--- src/rtl/fir_sum_pipe_if.sv ---
// Stream bundle for fir_sum_pipe: sample input handshake plus window-sum output handshake.
// The master side is the sample source / downstream sink pair; the slave side is the filter.
// out_sum is a raw OW-bit pattern. When FIR_SIGNED_EN is defined it is read as two's complement.
interface fir_sum_pipe_if #(
    parameter int W    = 16,
    parameter int TAPS = 4
);
    localparam int OW = W + $clog2(TAPS);

    logic          in_valid;
    logic          in_ready;
    logic [W-1:0]  in_data;
    logic          out_valid;
    logic          out_ready;
    logic [OW-1:0] out_sum;

    modport master (
        output in_valid,
        output in_data,
        output out_ready,
        input  in_ready,
        input  out_valid,
        input  out_sum
    );

    modport slave (
        input  in_valid,
        input  in_data,
        input  out_ready,
        output in_ready,
        output out_valid,
        output out_sum
    );
endinterface

--- src/rtl/fir_sum_pipe.sv ---
// fir_sum_pipe: TAPS-deep unweighted moving-window sum of a W-bit sample stream.
// Pipeline stages are the tap chain, then one register per adder-tree level, then a
// registered output. The first sum appears 1 + $clog2(TAPS) edges after the accept edge.
// The whole pipeline advances together and freezes while the output is stalled.
// Build option FIR_SIGNED_EN: when defined, samples are two's complement and are
// sign-extended into the tree. When undefined (the default), samples are zero-extended.
module fir_sum_pipe #(
    parameter int W    = 16,
    parameter int TAPS = 4
) (
    input  logic          clk,
    input  logic          reset_n,
    input  logic          flush,
    fir_sum_pipe_if.slave bus
);
    localparam int OW    = W + $clog2(TAPS);
    localparam int L     = $clog2(TAPS);
    localparam int NLEAF = 1 << L;
    localparam int CW    = $clog2(TAPS + 1);
    localparam logic [CW-1:0] TAPS_C = CW'(TAPS);

    // Every node is carried at full output width. That makes the result exact at each
    // level without needing per-level width bookkeeping.
    function automatic logic [OW-1:0] ext(input logic [W-1:0] x);
`ifdef FIR_SIGNED_EN
        return {{(OW - W){x[W-1]}}, x};
`else
        return {{(OW - W){1'b0}}, x};
`endif
    endfunction

    logic [W-1:0]  taps_q [TAPS];
    logic [CW-1:0] cnt_q;
    logic [CW-1:0] cnt_d;
    logic          win_full_d;

    // The tree uses heap indexing. Node i has children 2i and 2i+1, and the root is node 1.
    // Indices NLEAF/2..NLEAF-1 form the first level and are fed directly from the leaves.
    logic [OW-1:0] leaf   [NLEAF];
    logic [OW-1:0] node_q [1:NLEAF-1];
    logic [L:0]    vld_q;

    logic          out_valid_q;
    logic [OW-1:0] out_sum_q;

    logic stall;
    logic in_ready;
    logic accept;
    logic clear;

    assign stall    = out_valid_q && !bus.out_ready;
    assign in_ready = reset_n && !flush && !stall;
    assign accept   = bus.in_valid && in_ready;
    assign clear    = !reset_n || flush;

    assign bus.in_ready  = in_ready;
    assign bus.out_valid = out_valid_q;
    assign bus.out_sum   = out_sum_q;

    // The fill counter saturates at TAPS. Only an accept that completes the window yields a valid sum.
    always_comb begin
        cnt_d      = (cnt_q == TAPS_C) ? TAPS_C : cnt_q + 1'b1;
        win_full_d = (cnt_d == TAPS_C);
    end

    // Leaves come from the tap chain. Leaves past TAPS are padded with zero.
    always_comb begin
        for (int i = 0; i < NLEAF; i++) begin
            leaf[i] = '0;
        end
        for (int i = 0; i < TAPS; i++) begin
            leaf[i] = ext(taps_q[i]);
        end
    end

    // Tap chain and fill counter: both move only on an accepted sample, and are cleared by reset or flush.
    always_ff @(posedge clk) begin
        if (clear) begin
            cnt_q <= '0;
            for (int i = 0; i < TAPS; i++) begin
                taps_q[i] <= '0;
            end
        end else if (accept) begin
            cnt_q     <= cnt_d;
            taps_q[0] <= bus.in_data;
            for (int i = 1; i < TAPS; i++) begin
                taps_q[i] <= taps_q[i-1];
            end
        end
    end

    // Adder tree and its valid pipeline: advance whenever not stalled. A non-accept cycle enters as a bubble.
    always_ff @(posedge clk) begin
        if (clear) begin
            vld_q <= '0;
            for (int i = 1; i < NLEAF; i++) begin
                node_q[i] <= '0;
            end
        end else if (!stall) begin
            vld_q <= {vld_q[L-1:0], accept && win_full_d};
            for (int i = NLEAF / 2; i < NLEAF; i++) begin
                node_q[i] <= leaf[2*i - NLEAF] + leaf[2*i - NLEAF + 1];
            end
            for (int i = 1; i < NLEAF / 2; i++) begin
                node_q[i] <= node_q[2*i] + node_q[2*i + 1];
            end
        end
    end

    // Registered output: holds steady while the downstream is not ready.
    always_ff @(posedge clk) begin
        if (clear) begin
            out_valid_q <= 1'b0;
            out_sum_q   <= '0;
        end else if (!stall) begin
            out_valid_q <= vld_q[L];
            out_sum_q   <= node_q[1];
        end
    end
endmodule

--- src/flat_wrapper.sv ---
// flat-port wrapper written by rule: the top's interface ports become plain ports
module fir_sum_pipe_flat 
#(
    parameter int W    = 16,
    parameter int TAPS = 4
)
  (clk, reset_n, flush, bus_in_valid, bus_in_data, bus_out_ready, bus_in_ready, bus_out_valid, bus_out_sum);
  fir_sum_pipe_if #(.W(W), .TAPS(TAPS)) bus_i ();
  input  logic clk;
  input  logic reset_n;
  input  logic flush;
  input wire logic [$bits(bus_i.in_valid)-1:0] bus_in_valid;
  input wire logic [$bits(bus_i.in_data)-1:0] bus_in_data;
  input wire logic [$bits(bus_i.out_ready)-1:0] bus_out_ready;
  output wire logic [$bits(bus_i.in_ready)-1:0] bus_in_ready;
  output wire logic [$bits(bus_i.out_valid)-1:0] bus_out_valid;
  output wire logic [$bits(bus_i.out_sum)-1:0] bus_out_sum;
  assign bus_i.in_valid = bus_in_valid;
  assign bus_i.in_data = bus_in_data;
  assign bus_i.out_ready = bus_out_ready;
  assign bus_in_ready = bus_i.in_ready;
  assign bus_out_valid = bus_i.out_valid;
  assign bus_out_sum = bus_i.out_sum;
  fir_sum_pipe #(.W(W), .TAPS(TAPS)) u_core (.clk(clk), .reset_n(reset_n), .flush(flush), .bus(bus_i));
endmodule
--- config.mk ---
export PLATFORM = ihp-sg13g2
export DESIGN_NAME = fir_sum_pipe_flat
export DESIGN_NICKNAME = d
export VERILOG_FILES = /design/src/rtl/fir_sum_pipe_if.sv /design/src/rtl/fir_sum_pipe.sv /design/src/flat_wrapper.sv
export SDC_FILE = /design/constraint.sdc
export NUM_CORES = 1
export LEC_CHECK = 0
export BUFFER_PORTS_ARGS = -buffer_cell sg13g2_buf_1
export CORE_ASPECT_RATIO = 0.6
export CORE_UTILIZATION = 61
export DETAILED_ROUTE_END_ITERATION = 10
export GPL_TIMING_DRIVEN = 0
export PLACE_DENSITY = 0.93
export SYNTH_ARGS = -nofsm -noshare
export SYNTH_HDL_FRONTEND = slang
export SYNTH_SLANG_ARGS = --single-unit
--- constraint.sdc ---
create_clock -name clk -period 1.88 [get_ports clk]
set_input_delay 0.094 -clock clk [delete_from_list [all_inputs] [get_ports clk]]
set_output_delay 0.094 -clock clk [all_outputs]
set_load 0.005 [all_outputs]
## Yosys cells after proc, flatten, opt, wreduce, memory -nomap -nowiden

Memories as Yosys holds them, arrays and structs flattened. A register that Yosys moved wholly into a read port is not among the register bits.
Cells that the tools add are included.

| cells by class | value |
|---|---|
| add/subtract/negate cells | 4 |
| equality and inequality tests | 2 |
| multiplexer cells | 16 |
| bitwise gates (word level) | 7 |
| reductions and logical operators | 11 |

Operator list:

| cell | count |
|---|---|
| $mux W16 | 4 |
| $mux W18 | 3 |
| $add A16 B16 Y17 | 2 |
| $add A18 B18 Y18 | 1 |
| $mux W1 | 8 |
| $or A1 B1 Y1 | 7 |
| $eq A3 B3 Y1 const B | 2 |
| $logic_and A1 B1 Y1 | 5 |
| $logic_not A1 Y1 | 5 |
| $add A3 B1 Y3 const B | 1 |
| $mux W3 | 1 |
| $logic_or A1 B1 Y1 | 1 |

| word-level totals | value |
|---|---|
| flip-flop bits (word level) | 7 |
| memory bits (writable) | 118 |
| input port bits | 21 |
| output and inout port bits | 20 |
| word-level logic and storage cells | 45 |
| memories | 2 |

Memories:

| name | depth | width | read ports | clocked after Yosys merged registers in | write ports | RTL line | RTL |
|---|---|---|---|---|---|---|---|
| u_core.taps_q | 4 | 16 | 4 | 0 | 4 | fir_sum_pipe.sv:32 | `logic [W-1:0] taps_q [TAPS];` |
| u_core.node_q | 3 | 18 | 3 | 1 | 3 | fir_sum_pipe.sv:40 | `logic [OW-1:0] node_q [1:NLEAF-1];` |

## Logic depth before layout (Yosys ltp)

Gate-level depths: netlist (run 1).

| logic depth | value |
|---|---|
| word-level depth | 9 |
| mapped depth | 15 |
| mapped depth without buffers | 12 |

## Worst setup path after synthesis (run 1)

No wires, ideal clock.

| timing path | value |
|---|---|
| path kind | register to register |
| start point | memory u_core.taps_q[1][1] |
| end point | memory u_core.node_q[2][14] (netlist name) |
| library setup time | 0.126 ns |
| data arrival time | 1.595 ns |
| data required time | 1.754 ns |
| path slack | 0.158 ns |
| cell stages (with the launch flop) | 16 |
| path buffers | 3 |
| clock period less this slack | 1.722 ns |
| path through | dfrbpq_1 buf_4 a22oi_1 or2_1 o21ai_1 a221oi_1 buf_2 nor3_1 nor4_2 and4_1 or3_1 buf_2 a221oi_1 nor2_1 xnor2_1 o21ai_1 |

RTL lines:

| element | RTL line |
|---|---|
| start, declared | fir_sum_pipe.sv:32 |
| end, declared | fir_sum_pipe.sv:40 |

==> metrics.md, run 1 <==
| Metric | Value |
|---|---|
| Status | finished, violations left |
| Violated checks | fanout limit, setup timing |
| Count of nets left with antenna violations after detail routing | 0 |
| Number of max-capacitance violations reported | 0 |
| Element type at the critical path start | register |
| Sinks on the clock net | 141 |
| Highest clock rate | 0.4417 GHz |
| Cells traversed along the worst timing path | a22oi_1, o21ai_1, buf_2, and2_2, o21ai_1, o21ai_1, a221oi_1, buf_2, o21ai_1, buf_1, buf_1, buf_1, buf_1, buf_2, buf_1, a21oi_2, xnor2_1, o21ai_1 |
| Die area | 0.03515 mm^2 |
| P&R area growth vs syn | 31.50% |
| Count of fill cells added during filler insertion | 682 |
| First-pass GRT wire length | 61.19 mm |
| Mux cell area share after synthesis | 0 |
| Iteration-0 DRC Markers | 1062 |
| CTS tree | done |
| Actual transition at the worst max-transition pin | 0.2825 ns |
| Worst Hold Depth | 4 |
| Final cycle utilization of the critical path | 1.204 |
| Required time worst endpoint | 2.12 ns |
| Initial antenna violation count | 0 |
| Cells after synthesis | 915 |
| Final routed DRC violation total | 0 |
| Post-detail-place hpwl | 23.48 mm |
| Crit path DAT | 2.50 ns |
| Top area cells in the synthesized netlist | sg13g2_dfrbpq_1 (49%), sg13g2_o21ai_1 (9.6%), sg13g2_xnor2_1 (6.9%), sg13g2_nand3_1 (5.0%), sg13g2_nand2_1 (4.6%) |
| Setup TNS after final layout | -4.310 ns |
| Worst r2r src | u_core.taps_q[2][1] |
| Number of inserted diodes | 0 |
| Post-synthesis cell type with the largest combined area | sg13g2_dfrbpq_1 |
| Largest net degree at the start of global routing | 17 |
| Max Transition Viols Final | 0 |
| Most common library cell in the layout ignoring fill and taps | sg13g2_buf_1 |
| Bufs on Longest Clock Path | 3 |
| Largest stage delay on the critical path | 0.21 ns |
| Count of cell types in the netlist | 35 |
| Detailed-route wire length per cell | 31.45 um |
| Synthesized cell area | 0.01401 mm^2 |
| Final Net Count | 1322 |
| Final Hold Viols | 0 |
| Final hold slack | 0.01360 ns |
| Die extent in x | 230.6 um |
| Largest driver fanout on the critical path | 5 |
| Floorplan row count | 30 |
| Number of tapcells | 0 |
| Class of the tightest hold or removal check | primary input to register |
| Depth of the CTS H-tree | 5 |
| Share of post-route cells with drive strength above 1 | 0.1120 |
| Cell chosen for the clock root | sg13g2_buf_8 |
| Die height | 152.4 um |
| Synthesized flop and latch total | 141 |
| Worst setup margin | -0.3837 ns |
| Clk_skew | 0.008892 ns |
| Post-Route WL | 41.27 mm |
| Fin util | 0.8315 |
| Post-layout min period | 2.264 ns |
| Initial Util | 0.6324 |
| Xor and xnor fraction of the mapped netlist area | 0.09430 |
| Setup repair after global routing missed its margin | yes |
| Gr usage total | 0.1515 |
| Pwr Density | 442.2 mW/mm^2 |
| Overflow left after global routing | 0 |
| IR drop worst, VDD | 13.71 mV |
| Hold Crit Start | bus_in_valid |
| Number of max-fanout violations in the final report | 1 |
| RePlAce Congestion | 0.4790 |
| Iteration count of the initial detailed-routing pass | 6 |
| Number of buffers inserted during clock tree synthesis | 49 |
| Critical Path Start | u_core.taps_q[2][1] |
| Clock-pin slew on the worst setup and hold paths | 0.03 ns |
| Synth top area share | 0.4931 |
| Synth Area per Inst | 15.31 um^2 |
| Area fraction in and, or, nand and nor cells after synthesis | 0.1710 |
| Boundary Pins | 41 |
| DR vias | 8611 |
| Post-synthesis sequential area ratio | 0.4931 |
| Reg2reg path depth | 18 |
| Pleak | 395.3 nW |
| Count of input and output buffers | 40 |
| Clk Latency, worst-skew pair | 0.37 ns |
| Via/cell ratio | 6.563 |
| Cell Area, Placed | 0.01558 mm^2 |
| Design area | 0.01842 mm^2 |
| Area fraction in compound gates after synthesis | 0.1618 |
| Yosys warns | 1 |
| Total of endpoints with negative setup slack in the final report | 24 |
| Number of global-route vias before repair | 8110 |
| Critical path class | register to register |
| Most frequent cells in the layout | sg13g2_buf_1 (210), sg13g2_o21ai_1 (148), sg13g2_tiehi (141) |
| Standard cell core area | 0.02215 mm^2 |
| Critical-path cell with the highest stage delay | sg13g2_dfrbpq_2 |
| Max-Slew Margin vs Limit | 0.8873 |
| Combinational family with the most area after synthesis | simple AND/OR/NAND/NOR gates |
| Worst Setup End Kind | register |
critical path, delay by kind of cell, from the launching register on:
kind	cells	cell delay (ns)
DFF	1	0.21
AOI/OAI and AO/OA	8	0.89
and+or+nand+nor	1	0.12
xor gates and xnor gates	1	0.14
buffers and inverters	8	0.78
where the power goes:
part,internal [mW],switching (mW)
clock,2.54,1.22
combinational,0.0808,0.185
sequential,4.10,0.0200
total,6.72,1.42
synthesized netlist by cell type (all sizes together):
cell	n
nor4	4
buf	67
nand3b	2
tiehi	1
o21ai	148
xnor2	67
nor3	20
or3	3
xor2	24
nand2b	10
and2	8
dfrbpq	141
nor2b	3
nand4	3
nand2	89
nor2	52
a221oi	8
a22oi	31
or2	10
a21oi	30
and4	2
a21o	13
inv	101
and3	1
nand3	77
worst paths after layout:
path | to | slack (ns)
hold reg to reg | u_core.node_q[1][12] | 0.29
setup reg to reg | u_core.node_q[3][13] | -0.38
hold / removal | u_core.cnt_q[1] | 0.01
setup / recovery | u_core.node_q[3][13] | -0.38
per-stage QoR:
stage | cells | setup WS [ns] | total power [mW]
2_1_floorplan | 1055 | 0.1584 | 4.274
3_3_place_gp | 1095 | -0.2058 | 4.324
3_5_place_dp | 1132 | -0.3639 | 4.355
4_1_cts | 1292 | -0.1408 | 8.026
5_1_grt | 1312 | -0.5178 | 8.283
6_report | 1312 | -0.3837 | 8.147
registers in the layout, indices dropped and copies added (netlist names):
| name | count |
|---|---|
| u_core.node_q | 52 |
| u_core.cnt_q | 3 |
| u_core.bus.out_valid | 1 |
| u_core.taps_q | 64 |
| u_core.vld_q | 3 |
| u_core.bus.out_sum | 18 |
layout make-up:
cell class	count	area [um^2]	share of cell area
clock buffer	49	1504	0.08165
clock inverter	13	70.76	0.003841
inverter	101	551.6	0.02994
tie	141	1023	0.05555
sequential	141	6935	0.3764
buffer	64	524.4	0.02846
timing repair buffer	198	1657	0.08992
multi-input combinational	605	6156	0.3342
metal layers:
layer / global-route usage / vias to the layer above / wire, um
Metal1: - / 3790 / -
Metal2: 0.3713 / 3915 / 17470
Metal3: 0.2265 / 860 / 17040
Metal4: 0.02696 / 46 / 6331
Metal5: 0.0009722 / - / 425
cells by family after synthesis:
family | Yosys count
and+or+nand+nor | 284
AOI/OAI and AO/OA | 230
buffers and inverters | 168
DFF | 141
xor gates and xnor gates | 91
other | 1
repair_timing:
| item | 4_1_cts | 5_1_grt |
|---|---|---|
| endpoints found under the hold margin | 19 | 0 |
| pin swaps | 49 | 47 |
| setup endpoints to repair | 20 | 64 |
| hold buffers | 18 | 0 |
| resized for setup | 38 | 33 |
| cloned | 0 | 0 |
| setup buffers | 83 | 35 |
Note: power is estimated with default switching activity, not from simulation.
==> run 2: changes to the inputs <==
- CELL_PAD_IN_SITES_DETAIL_PLACEMENT: default -> 1
- CELL_PAD_IN_SITES_GLOBAL_PLACEMENT: default -> 1
- CORE_UTILIZATION: 61 -> 49
==> metrics.md, run 2 (synthesized netlist as in run 1, its figures left out) <==
| Metric | Value |
|---|---|
| Clk_skew | 0.01527 ns (+0.006375 ns) |
| Post-layout min period | 2.298 ns (+0.03386 ns) |
| Die area | 0.04204 mm^2 (+20%) |
| Most common cell on crit path | sg13g2_buf_2 |
| Critical-path cell with the highest stage delay | sg13g2_dfrbpq_2 |
| Total of endpoints with negative setup slack in the final report | 21 (-13%) |
| Element type at the critical path start | register |
| Class of the tightest hold or removal check | primary input to register |
| Most frequent cells in the layout | sg13g2_buf_1 (237), sg13g2_o21ai_1 (148), sg13g2_tiehi (141) |
| Number of max-capacitance violations reported | 0 (unchanged) |
| Overflow left after global routing | 0 (unchanged) |
| Setup repair after global routing missed its margin | yes |
| Clock-pin slew on the worst setup and hold paths | 0.03 ns (about the same) |
| Largest stage delay on the critical path | 0.21 ns (about the same) |
| Cells traversed along the worst timing path | a22oi_1, o21ai_1, buf_2, a21o_1, a21oi_2, o21ai_1, buf_1, a221oi_1, buf_2, buf_2, nor4_2, a221oi_1, buf_2, a21o_2, buf_2, a22oi_1, o21ai_1 |
| Detailed-route wire length per cell | 36.38 um (+16%) |
| Gr usage total | 0.1453 (-0.006170) |
| Bufs on Longest Clock Path | 3 (unchanged) |
| Iteration count of the initial detailed-routing pass | 5 (-1) |
| Depth of the CTS H-tree | 5 (unchanged) |
| Pwr Density | 440.1 mW/mm^2 (-0.49%) |
| Number of flip-flops in the largest register | 64 (unchanged) |
| Die extent in x | 253.3 um (+9.8%) |
| Actual transition at the worst max-transition pin | 0.3141 ns (+0.03158 ns) |
| P&R area growth vs syn | 33.82% |
| Floorplan row count | 34 (+13%) |
| Initial Util | 0.5002 (-0.1322) |
| Crit path DAT | 2.56 ns (+0.06 ns) |
| Clk Latency, worst-skew pair | 0.39 ns (+0.02 ns) |
| Most common library cell in the layout ignoring fill and taps | sg13g2_buf_1 |
| Sequential share of power | 0.500 (-0.006) |
| Share of post-route cells with drive strength above 1 | 0.1180 (+0.005956) |
| Max Transition Viols Final | 0 (unchanged) |
| Worst Setup End Kind | register |
| Required time worst endpoint | 2.14 ns (+0.02 ns) |
| Critical path class | register to register |
| Via/cell ratio | 6.555 (-0.13%) |
| Violated checks | fanout limit, setup timing |
| Final Net Count | 1349 (+2.0%) |
| Status | finished, violations left |
| Max-Slew Margin vs Limit | 0.8747 (-0.01259) |
| Worst setup margin | -0.4176 ns (-0.03386 ns) |
| Count of nets left with antenna violations after detail routing | 0 (unchanged) |
| Setup TNS after final layout | -4.390 ns (-0.07973 ns) |
| Number of buffers inserted during clock tree synthesis | 49 (unchanged) |
| Boundary Pins | 41 (unchanged) |
| Post-Route WL | 48.71 mm (+18%) |
| Largest driver fanout on the critical path | 4 (-1) |
| Pleak | 535.7 nW (+36%) |
| Clock network fraction of design power | 0.465 (+0.003) |
| Post-detail-place hpwl | 26.53 mm (+13%) |
| Cell internal pwr | 6.733 mW (+0.15%) |
| IR drop worst, VDD | 6.757 mV (-51%) |
| Standard cell core area | 0.02801 mm^2 (+26%) |
| Number of global-route vias before repair | 8545 (+5.4%) |
| Largest net degree at the start of global routing | 17 (unchanged) |
| Switching part of the total power | 0.1838 (+0.009094) |
| Number of max-fanout violations in the final report | 1 (unchanged) |
| Number of tapcells | 0 (unchanged) |
| DR vias | 8777 (+1.9%) |
| Number of inserted diodes | 0 (unchanged) |
| Largest reg by FF count | u_core.taps_q |
| Initial antenna violation count | 0 (unchanged) |
| Final cycle utilization of the critical path | 1.222 (+0.01801) |
| Sinks on the clock net | 141 (unchanged) |
| RePlAce Congestion | 0.4808 (+0.38%) |
| Share of power burned in combinational logic | 0.035 (+0.002) |
| Final routed DRC violation total | 0 (unchanged) |
| Count of input and output buffers | 40 (unchanged) |
| CTS tree | done |
| Iteration-0 DRC Markers | 954 (-10%) |
| Fin util | 0.6693 (-0.1622) |
| First-pass GRT wire length | 68.64 mm (+12%) |
| Highest clock rate | 0.4352 GHz (-1.5%) |
| Final Hold Viols | 0 (unchanged) |
| P_sw | 1.516 mW (+6.5%) |
| Cell chosen for the clock root | sg13g2_buf_8 |
| Die height | 166.0 um (+8.9%) |
[run 2: cell types whose count changed in the layout (fill, tap and decap cells not counted), sizes merged]
| cell | delta |
|---|---|
| dlygate4sd3 | +2 |
| buf | +25 |
[run 2: path summary, 6_finish.rpt]
check / slack [ns] / from / cells after the start / endpoint
min reg2reg: 0.29 / u_core.node_q[1][7] / 2 / u_core.node_q[1][7]
min: 0.02 / flush / 4 / u_core.node_q[2][16]
max: -0.42 / u_core.taps_q[2][1] / 17 / u_core.node_q[3][15]
max reg2reg: -0.42 / u_core.taps_q[2][1] / 17 / u_core.node_q[3][15]
[run 2: power by group through the flow]
stage | Clock (mW) | Sequential (mW) | Combinational [mW]
finish | 3.84 | 4.12 | 0.289
global route | 3.98 | 4.12 | 0.309
CTS | 3.74 | 4.12 | 0.247
detailed placement | 0 | 4.15 | 0.214
global placement | 0 | 4.15 | 0.181
floorplan | 0 | 4.14 | 0.131
[run 2: final cells by class]
| type | instances | area [um^2] |
|---|---|---|
| buffer | 58 | 513.5 |
| inverter | 101 | 551.6 |
| sequential | 141 | 6949 |
| fill | 1857 | 9261 |
| clock buffer | 49 | 1504 |
| tie | 141 | 1023 |
| multi-input combinational | 605 | 6173 |
| clock inverter | 13 | 70.76 |
| timing repair buffer | 231 | 1961 |
[run 2: metrics by stage]
| stage | setup WS (ns) | power [mW] | cells | area, um^2 | hold slack (ns) |
|---|---|---|---|---|---|
| after global routing | -0.4782 | 8.409 | 1339 | 18750 | 0.02803 |
| after floorplan | 0.1584 | 4.274 | 1055 | 15030 | 0.2043 |
| final | -0.4176 | 8.250 | 1339 | 18750 | 0.01929 |
| after global placement | -0.2680 | 4.330 | 1095 | 15320 | 0.2624 |
| after CTS | -0.1573 | 8.103 | 1312 | 18370 | 0.0007587 |
| after detailed placement | -0.3629 | 4.364 | 1132 | 15580 | 0.2696 |
[run 2: routing by layer]
layer   track usage  routed length [um]  share of wire
Metal2       0.3625               23210           0.48
Metal3       0.2195               20450           0.42
Metal4      0.01665                4964           0.10
Metal5            0                  90         0.0018
[run 2: timing repair]
action,in CTS,in global routing
endpoints found under the hold margin,20,0
hold buffers,20,0
setup buffers,104,73
endpoints found under the setup margin,21,71
pin swaps,48,72
gates resized for setup,41,46
[run 2: worst max-delay path, delay by kind of cell (launching register included)]
kind | cells | cell delay (ns)
AO/OA/AOI/OAI | 10 | 1.11
buffers and inverters | 6 | 0.67
flip-flops | 1 | 0.21
AND/OR/NAND/NOR | 1 | 0.19
